**config.mk**
```make
export PLATFORM = asap7
export DESIGN_NAME = instram_loader_arb
export DESIGN_NICKNAME = d
export VERILOG_FILES = /design/src/rtl/instram_loader_arb.sv
export SDC_FILE = /design/constraint.sdc
export NUM_CORES = 1
export LEC_CHECK = 0
export BUFFER_PORTS_ARGS = -buffer_cell BUFx2_ASAP7_75t_R
export CAP_MARGIN = 20
export CORE_ASPECT_RATIO = 0.75
export CORE_UTILIZATION = 38
export CORNER = TC
export CTS_CLUSTER_DIAMETER = 40
export CTS_CLUSTER_SIZE = 16
export DETAILED_ROUTE_END_ITERATION = 10
export PLACE_DENSITY_LB_ADDON = 0.3
export SYNTH_ARGS = -nofsm -noshare
export SYNTH_HDL_FRONTEND = slang
export SYNTH_SLANG_ARGS = --single-unit
```
**constraint.sdc**
```tcl
# times in ps, capacitances in fF
create_clock -name clk -period 380 [get_ports clk]
set_input_delay 95 -clock clk [delete_from_list [all_inputs] [get_ports clk]]
set_output_delay 95 -clock clk [all_outputs]
set_load 5 [all_outputs]
```
**src/rtl/instram_loader_arb.sv**
```systemverilog
// rtl/instram_loader_arb.sv - instruction RAM port arbiter between CPU fetch and byte-serial loader
// Optional feature: define INSTRAM_LOAD_CHECKSUM_EN to add the ld_sum session checksum output.
`timescale 1ns/1ps
module instram_loader_arb #(
    parameter int LOAD_WORDS = 256
) (
    input  logic        clk,
    input  logic        rst_n,
    input  logic [7:0]  cpu_addr,
    output logic [15:0] cpu_inst,
    output logic        cpu_stall,
    input  logic        ld_start,
    input  logic [7:0]  ld_byte,
    input  logic        ld_valid,
    output logic        ld_ready,
    output logic        ld_done,
    output logic [7:0]  ram_add,
    output logic [15:0] ram_din,
    output logic        ram_we,
    input  logic [15:0] ram_dout
`ifdef INSTRAM_LOAD_CHECKSUM_EN
    ,
    output logic [15:0] ld_sum
`endif
);

    localparam logic [7:0] LAST_PTR = 8'(LOAD_WORDS - 1);

    typedef enum logic [1:0] {
        RUN     = 2'd0,
        BYTE_HI = 2'd1,
        BYTE_LO = 2'd2,
        WR      = 2'd3
    } state_t;

    state_t      state;
    state_t      state_nxt;
    logic [7:0]  ptr;
    logic [15:0] word;
    logic        done_q;

    logic accept;
    logic start_ok;
    logic last_wr;

    assign accept   = ld_valid & ld_ready;
    assign start_ok = (state == RUN) & ld_start;
    assign last_wr  = (state == WR) && (ptr == LAST_PTR);

    assign ld_done  = done_q;
    assign ram_din  = word;

    // State register
    always_ff @(posedge clk or negedge rst_n) begin
        if (!rst_n) begin
            state <= RUN;
        end else begin
            state <= state_nxt;
        end
    end

    // Word pointer, byte assembly and end-of-session pulse
    always_ff @(posedge clk or negedge rst_n) begin
        if (!rst_n) begin
            ptr    <= 8'h00;
            word   <= 16'h0000;
            done_q <= 1'b0;
        end else begin
            if (start_ok) begin
                ptr <= 8'h00;
            end else if (state == WR) begin
                ptr <= ptr + 8'h01;
            end
            if (accept && (state == BYTE_HI)) begin
                word[15:8] <= ld_byte;
            end
            if (accept && (state == BYTE_LO)) begin
                word[7:0] <= ld_byte;
            end
            done_q <= last_wr;
        end
    end

`ifdef INSTRAM_LOAD_CHECKSUM_EN
    // Running sum of every word written in the current session
    always_ff @(posedge clk or negedge rst_n) begin
        if (!rst_n) begin
            ld_sum <= 16'h0000;
        end else if (start_ok) begin
            ld_sum <= 16'h0000;
        end else if (state == WR) begin
            ld_sum <= ld_sum + word;
        end
    end
`endif

    // Next state and RAM port / CPU-side outputs
    always_comb begin
        state_nxt = state;
        ld_ready  = 1'b0;
        ram_we    = 1'b0;
        ram_add   = ptr;
        cpu_stall = 1'b1;
        cpu_inst  = 16'h0000;
        case (state)
            RUN: begin
                ram_add   = cpu_addr;
                cpu_inst  = ram_dout;
                cpu_stall = 1'b0;
                if (ld_start) begin
                    state_nxt = BYTE_HI;
                end
            end
            BYTE_HI: begin
                ld_ready = 1'b1;
                if (ld_valid) begin
                    state_nxt = BYTE_LO;
                end
            end
            BYTE_LO: begin
                ld_ready = 1'b1;
                if (ld_valid) begin
                    state_nxt = WR;
                end
            end
            WR: begin
                ram_we    = 1'b1;
                state_nxt = last_wr ? RUN : BYTE_HI;
            end
            default: begin
                state_nxt = RUN;
            end
        endcase
    end

endmodule

```
# Word-level counts from Yosys, hierarchy flattened
# Cells that the tools add are included.
# totals
input_bits	36
elab_cells	34
memories	0
rom_bits	0
latchBits	0
register_bits	27
out_inout_bits	44
mem_bits_rw	0
# classes
shifts	0
n_mul	0
n_reduce_logical	7
n_lt_le_gt_ge	0
n_div	0
eq_ne	7
muxes	12
n_addsub	1
n_bitwise	2
# ops
op	count
$mux 8	3
$mux 16	1
$add 8x1->8 const B	1
$eq 8x8->1 const B	1
$pmux 2 s4	1
$mux 2	3
$ne 2x2->1 const B	3
$eq 2x2->1 const B	2
$mux 1	4
$logic_and 1x1->1	3
$reduce_and 3->1	1
$and 1x1->1	2
$eq 2x1->1 const B	1
$logic_not 2->1	1
$reduce_bool 2->1	1
$reduce_or 2->1	1

# Logic depth before layout (Yosys ltp)
# Gate-level depths: netlist of run 1.
# logic_depth
ltp_word	5
depth_mapped	6
mapped_depth_nobuf	4

# Worst setup path after synthesis of run 1
# Ideal clock, no wire load.
# synth_path
kind	register -> output
start	register state[0]
end	output port ram_add[3]
stages_incl_launch_ff	5
n_path_buf	2
arrival_ps	212.9
slack_ps	72.1
required_time_ps	285.0
path_cell_list	DFFASRHQNx1 -> BUFx3 -> NAND2x1 -> BUFx2 -> AO21x1
# synth_via
elab_chain_cells	2
# synth_rtl
element	line_no	rtl
from (decl)	36	state_t state;
from (signal assigned)	58	state <= state_nxt;
$logic_not 2->1	105	case (state)
$mux 8	105	
to (decl)	17	output logic [7:0] ram_add,
# Every way passes these cells.

# Worst setup path after layout of run 1
# layout_path
start	register state[0]
end	output port ram_add[0]
# The elaborated chain is that of the path after synthesis.

==> results of run 1 <==
## sequential cells by signal, summed over array words and instances (netlist names)
register	count
ld_done	1
ptr	8
ram_din	16
state	2
## path summary, 6_finish.rpt
path,cells after the start,endpoint
setup / recovery,3,ram_add[0]
hold / removal,1,ram_din[4]
setup reg to reg,3,ptr[7]
hold reg to reg,2,ram_din[6]
max in group asynchronous,1,ptr[7]
min in group clk,2,ram_din[6]
## power by group through the flow
stage | clock network, W | logic, W | registers [W]
detailed placement | 0 | 0.000357 | 0.000145
global placement | 0 | 0.000355 | 0.000145
global route | 0.0000380 | 0.000372 | 0.000144
finish | 0.0000351 | 0.000358 | 0.000142
CTS | 0.0000361 | 0.000358 | 0.000142
floorplan | 0 | 0.000291 | 0.000136
## synth_stat cells (all sizes together)
master / n / area share
DFFASRHQN: 27 / 0.44
INV: 23 / 0.044
AND3: 20 / 0.075
OA21: 15 / 0.066
BUF: 14 / 0.053
OR3: 14 / 0.053
AO21: 12 / 0.045
NAND2: 12 / 0.045
AND4: 8 / 0.035
OR2: 5 / 0.019
NOR3: 4 / 0.033
OAI21: 3 / 0.015
NOR2: 2 / 0.0075
OA31: 2 / 0.019
OR5: 2 / 0.010
AO22: 1 / 0.0056
AO32: 1 / 0.0050
AOI21: 1 / 0.0050
AOI22: 1 / 0.0063
NAND3: 1 / 0.0069
OA211: 1 / 0.0050
TIEHI: 1 / 0.0019
XOR2: 1 / 0.0069
## logic make-up after synthesis
kind of cell              share of synthesized area
DFF                                          0.4393
and+or+nand+nor                              0.2841
AOI/OAI and AO/OA                            0.1715
xor gates and xnor gates                   0.006884
buffers and inverters                       0.09637
other                                      0.001877
## worst max-delay path, stage by stage, from the launching register on
cell and delay, ps:
DFFASRHQNx1 74, NAND2x1 74, OA21x2 43, BUFx2 28
## stage by stage
stage          std cells  power (W)
2_1_floorplan        197  0.0004272
3_3_place_gp         312  0.0004998
3_5_place_dp         312  0.0005022
4_1_cts              316  0.0005366
5_1_grt              316  0.0005545
6_report             316  0.0005357
## layer usage
layer	part of all wire	vias up	routed length [um]
M2	0.35	951	180
M4	0.16	44	80
M6	0	0	0
M1	-	745	-
M7	0	-	0
M5	0.065	0	33
M3	0.42	137	217
## area by class of cell
class                           instances  area, um2  share of cell area
Sequential cell                        27      10.24              0.3307
Timing Repair Buffer                   81      5.963              0.1927
Inverter                               23      1.021             0.03297
Multi-Input combinational cell        106      10.86              0.3509
Tap cell                               48      1.400             0.04522
Tie cell                               27      1.181             0.03815
Clock buffer                            4     0.2916            0.009421
==> results.yml, run 1 <==
global_routing:
  globalRoutem2Util: 0.1299
  grtUsagem3: 0.1102
  grt_first_pass_wirelength_um: 811
  overflow: 0
  top_usage_layer: "M2"
  grt_use_m4: 0.05064
  grt_pass1_vias: 1815
  grt_max_degree: 44
  grt_util_all_layers: 0.06452
drt:
  drtIter0Drc: 46
  vias: 1877
  viasPerCell: 5.940
  final_antenna_net_count: 0
  post-route-drc-count: 0
  firstDrtPassIters: 2
  routedWlPerCell_um: 1.617
  postRouteWirelength_um: 511
timing:
  fmax_mhz: 2720
  worst_slew_pin_slew_ps: 140.4
  rsz0062_at_grt: "yes"
  setup_viol: 0
  hold_violations: 0
  finalSetupTns_ps: 0
  slew_headroom: 0.5611
  finClkSkew_ps: 5.075
  fin_crit_sh: 0.9674
  hold_ws_ps: 53.36
  slew_viol_final: 0
  fin_crit_ps: 367.6
  worst_slack_ps: 12.39
setup_path:
  crit_required_ps: 285
  cp-startpoint: "state[0]"
  r2r_start: "ptr[0]"
  rrSetupSlack_ps: 122
  cp-start-kind: "flip-flop"
  critPathKind: "flip-flop to primary output"
  crit_path_end_kind: "primary output"
  path_max_fanout: 17
  crit_arrival_ps: 273
pwr:
  p_per_area_nw_per_um2: 17310
  clockPowerShare: 0.066
  p_sw_w: 0.0002702
  power.internal_w: 0.0002655
  swShare: 0.5044
  irDropWorstVdd_mv: 3.911
  power_frac_comb: 0.668
  power.leakage_nw: 21.35
  power_frac_seq: 0.266
clocking:
  cts.sinks: 27
  cts_buffer_depth: 2
  postCtsSetupRepairBufs: 0
  cts_hold_buffers: 0
  cts_root_buf: "BUFx2"
  clock_latency_ps: 51
  clk_transition_reported_paths_ps: 44
  cts_tree: "done"
  cts_resized: 2
  cts_buffers: 3
  cts-htree-levels: 1
floorplanning:
  dieHeight_um: 8.781
  dieArea_um2: 96.95
  die_x_um: 11.04
  fp-row-count: 24
  core_area_um2: 58.09
  start_util: 0.4011
  ioPinCount: 80
synth:
  synth_warnings: 1
  synthCells: 171
  ys_types: 28
  avgSynthCellArea_um2: 0.1363
  netlist_area_um2: 23.30
  synth_seq_area_share: 0.4393
  synth_seq_cells: 27
layout:
  nets: 305
  final_cell_mix: "BUFx2 (83), DFFASRHQNx1 (27), TIEHIx1 (27)"
  n_antenna_cell: 0
  drive_gt1_frac: 0.4142
  fin_area_um2: 30.95
  utilization: 0.5329
  layout_commonest_cell: "BUFx2"
  syn_to_final_growth_pct: 32.85
  fillers: 347
place:
  placed_area_um2: 30.55
  gp_congestion: 0.5453
  dpl.hpwl_um: 401.1
  port_buffers: 79
  dpl_worst_slack_ps: 58.92
outcome:
  status: "complete, no violations"
flow_run:
  cap_violations: 0
worst_hold_path:
  worstHoldPathType: "input port to async pin"
Power figures use the tool's default switching activity.
==> run 2, diff against run 1 <==
REMOVE_ABC_BUFFERS = 1   (was default)
clock period = 330 ps   (was 380 ps; I/O delays follow)
==> results.yml, run 2 (same netlist as run 1, synthesis figures left out) <==
drt:
  routedWlPerCell_um: 1.571
  viasPerCell: 5.932
  wl_m4_um: 76
  postRouteWirelength_um: 506
  post-route-drc-count: 0
  wl_m2_um: 195
  drtIter0Drc: 18
  final_antenna_net_count: 0
  vias: 1910
  dr_wl_m3_um: 199
  firstDrtPassIters: 3
layout:
  drive_gt1_frac: 0.4270
  largest_register_ffs: 16
  n_antenna_cell: 0
  syn_to_final_growth_pct: 35.92
  nets: 311
  final_cell_mix: "BUFx2 (76), DFFASRHQNx1 (27), TIEHIx1 (27)"
  layout_commonest_cell: "BUFx2"
  utilization: 0.5452
place:
  dpl_worst_slack_ps: 56.10
  dpl.hpwl_um: 399.1
  port_buffers: 79
  gp_congestion: 0.5512
clocking:
  clock_latency_ps: 52
  cts_tree: "done"
  cts_buffers: 3
  cts_buffer_depth: 2
  cts.sinks: 27
  cts_hold_buffers: 0
  cts-htree-levels: 1
  clk_transition_reported_paths_ps: 48
  cts_root_buf: "BUFx2"
pwr:
  p_per_area_nw_per_um2: 20240
  irDropWorstVdd_mv: 4.521
  power.leakage_nw: 22.54
timing:
  worst_slew_pin_slew_ps: 116.4
  rsz0062_at_grt: "yes"
  setup_viol: 0
  finClkSkew_ps: 4.787
  fin_crit_sh: 0.9886
  hold_violations: 0
  fmax_mhz: 3065
  worst_slack_ps: 3.767
  slew_viol_final: 0
  slew_headroom: 0.6361
  fin_crit_ps: 326.2
global_routing:
  overflow: 0
  grt_pass1_vias: 1798
  grt_first_pass_wirelength_um: 784
  grtUsagem3: 0.1002
  top_usage_layer: "M2"
  globalRoutem2Util: 0.1302
  grt_util_all_layers: 0.06162
  grt_use_m4: 0.04359
  grt_max_degree: 37
setup_path:
  crit_path_end_kind: "primary output"
  path_max_fanout: 9
  slowest_stage: "DFFASRHQNx1"
  crit_required_ps: 248
  path_cells: "BUFx3 -> OR2x6 -> INVx2 -> BUFx2"
  cp-start-kind: "flip-flop"
  crit_buf_inv: 3
  critPathKind: "flip-flop to primary output"
  cp_top_family: "flip-flops"
  slowest_delay_ps: 80
  crit_arrival_ps: 244
floorplanning:
  start_util: 0.4011
  die_x_um: 11.04
  ioPinCount: 80
  dieArea_um2: 96.95
  fp-row-count: 24
  core_area_um2: 58.09
  dieHeight_um: 8.781
worst_hold_path:
  worstHoldPathType: "input port to async pin"
outcome:
  status: "complete, no violations"
flow_run:
  cap_violations: 0
-- run 2: cell count changes in the layout (fill, tap and decap cells not counted) --
| cell | delta |
|---|---|
| BUFx2 | -7 |
| BUFx3 | +11 |
| BUFx6f | +2 |
| BUFx4f | -1 |
| INVx4 | +1 |
-- run 2: report_power, final --
group	switching (W)	total (W)	internal, W
Sequential	0.0000250	0.000165	0.000140
Combinational	0.000262	0.000435	0.000173
Clock	0.0000304	0.0000414	0.0000111
Total	0.000317	0.000641	0.000324
-- run 2: area by class of cell --
type                            count  area (um2)
Clock inverter                      1     0.08748
Timing Repair Buffer               87       6.663
Clock buffer                        3      0.2187
Tap cell                           48       1.400
Inverter                           23       1.021
Tie cell                           27       1.181
Sequential cell                    27       10.24
Multi-Input combinational cell    106       10.86
Fill cell                         321       26.42
-- run 2: path summary, 6_finish.rpt --
check | from | end | slack (ps) | cells after the start
max in group asynchronous | rst_n | ram_din[15] | 260 | 1
worst max register to register | ptr[0] | ptr[6] | 75 | 3
worst max-delay path | state[0] | ram_we | 4 | 4
min in group clk | ld_byte[4] | ram_din[4] | 56 | 3
worst min register to register | ram_din[4] | ram_din[4] | 67 | 2
worst min-delay path | rst_n | ram_din[12] | 38 | 1
-- run 2: what timing repair did --
action | CTS | global route
pin swaps | 0 | 1
gates cloned | 0 | 1
setup buffers | 0 | 2
endpoints found under the hold margin | 0 | 0
gates resized for setup | 4 | 7
setup endpoints to repair | 9 | 9
-- run 2: per-layer routing --
| metal | up-vias | part of all wire |
|---|---|---|
| M6 | 0 | 0 |
| M4 | 36 | 0.15 |
| M1 | 758 | - |
| M2 | 966 | 0.39 |
| M7 | - | 0 |
| M3 | 150 | 0.39 |
| M5 | 0 | 0.069 |
-- run 2: stage by stage --
stage | instance area [um2] | instances | setup TNS, ps | total power [W] | hold slack (ps)
floorplan | 23.21 | 183 | -983.4 | 0.0004693 | 61.34
detailed placement | 30.87 | 315 | 0 | 0.0005866 | 70.40
CTS | 31.32 | 319 | 0 | 0.0006310 | 40.42
finish | 31.67 | 322 | 0 | 0.0006411 | 37.68
global route | 31.67 | 322 | -7.890 | 0.0006638 | 37.56
global placement | 30.87 | 315 | 0 | 0.0005838 | 70.11
==> run 3, diff against run 2 <==
clock period = 390 ps   (was 330 ps; I/O delays follow)
==> results.yml, run 3 (same netlist as run 1, synthesis figures left out) <==
layout:
  drive_gt1_frac: 0.4142
  syn_to_final_growth_pct: 33.35
  final_cell_mix: "BUFx2 (82), DFFASRHQNx1 (27), TIEHIx1 (27)"
  n_antenna_cell: 0
  utilization: 0.5349
  largest_register_ffs: 16
  layout_commonest_cell: "BUFx2"
  nets: 305
  multi_input_area_um2: 10.86
  fin_area_um2: 31.07
  seqCellArea_um2: 10.24
  fillers: 324
place:
  dpl.hpwl_um: 390.1
  placed_area_um2: 30.55
  port_buffers: 79
  dpl_worst_slack_ps: 65.17
  gp_congestion: 0.5746
timing:
  fin_crit_sh: 0.9549
  slew_headroom: 0.5429
  fin_crit_ps: 372.4
  worst_slack_ps: 17.60
  setup_viol: 0
  hold_violations: 0
  finClkSkew_ps: 5.357
  rsz0062_at_grt: "no"
  worst_slew_pin_slew_ps: 146.3
  slew_viol_final: 0
  fmax_mhz: 2685
drt:
  viasPerCell: 5.778
  firstDrtPassIters: 3
  drtIter0Drc: 21
  vias: 1826
  routedWlPerCell_um: 1.519
  final_antenna_net_count: 0
  post-route-drc-count: 0
  postRouteWirelength_um: 480
setup_path:
  crit_arrival_ps: 275
  path_max_fanout: 43
  crit_path_end_kind: "primary output"
  cp-start-kind: "flip-flop"
  critPathKind: "flip-flop to primary output"
  crit_required_ps: 293
floorplanning:
  dieArea_um2: 96.95
  core_area_um2: 58.09
  die_x_um: 11.04
  ioPinCount: 80
  fp-row-count: 24
  start_util: 0.4011
  dieHeight_um: 8.781
pwr:
  p_per_area_nw_per_um2: 16980
  power.leakage_nw: 21.57
  irDropWorstVdd_mv: 4.057
  power_w: 0.0005277
clocking:
  cts_tree: "done"
  clock_latency_ps: 51
  cts_root_buf: "BUFx2"
  cts_buffers: 3
  cts_buffer_depth: 2
  cts_hold_buffers: 0
  clk_transition_reported_paths_ps: 44
  cts-htree-levels: 1
  cts.sinks: 27
global_routing:
  grt_util_all_layers: 0.06074
  grt_pass1_vias: 1706
  grt_first_pass_wirelength_um: 766
  overflow: 0
  grt_max_degree: 44
flow_run:
  cap_violations: 0
outcome:
  status: "complete, no violations"
worst_hold_path:
  worstHoldPathType: "input port to async pin"
[run 3: cell count changes in the layout (fill, tap and decap cells not counted), sizes merged]
cell / delta
BUF: -5
INV: -1
[run 3: final cells by class]
type,count,area share
clock buffer,4,0.01361
inverter,23,0.03285
multi-input combinational,106,0.3496
sequential,27,0.3294
tap,48,0.04505
tie,27,0.03801
timing repair buffer,81,0.1915
[run 3: through the flow]
| stage | setup TNS (ps) | std cells | hold slack (ps) |
|---|---|---|---|
| 6_report | 0 | 316 | 57.23 |
| 2_1_floorplan | -501.2 | 183 | 70.23 |
| 3_5_place_dp | 0 | 312 | 70.57 |
| 5_1_grt | 0 | 316 | 56.36 |
| 4_1_cts | 0 | 316 | 57.03 |
| 3_3_place_gp | 0 | 312 | 70.09 |
[run 3: timing repair]
action,CTS,global route
resized for setup,0,2
setup buffers,0,0
setup endpoints to repair,0,1
[run 3: routing by layer]
metal  GRT usage  wire length, um  up-vias  share of wire
M1             -                -      745              -
M2        0.1375              190      930           0.40
M3       0.09403              181      115           0.38
M4       0.04359               73       34           0.15
M5       0.02843               34        2          0.071
M6             0                0        0              0
M7             0                0        -              0
[run 3: worst max-delay path, stage by stage, from the launching register on]
cell and delay [ps]:
DFFASRHQNx1 70, BUFx4 56, OR2x6 49, INVx2 15, BUFx2 29
[run 3: final timing paths]
check	slack, ps	end	cells past startpoint	from
setup / recovery	18	ram_we	4	state[0]
hold / removal	57	ram_din[13]	1	rst_n
setup reg to reg	132	ptr[6]	3	ptr[0]
hold reg to reg	68	ram_din[2]	2	ram_din[2]
max in group asynchronous	304	ram_din[7]	1	rst_n
min in group clk	68	ram_din[2]	2	ram_din[2]
[run 3: power by group]
group	internal [W]	switching [W]	total [W]
Clock	0.0000187	0.0000237	0.0000424
Combinational	0.000130	0.000217	0.000347
Sequential	0.000118	0.0000198	0.000138
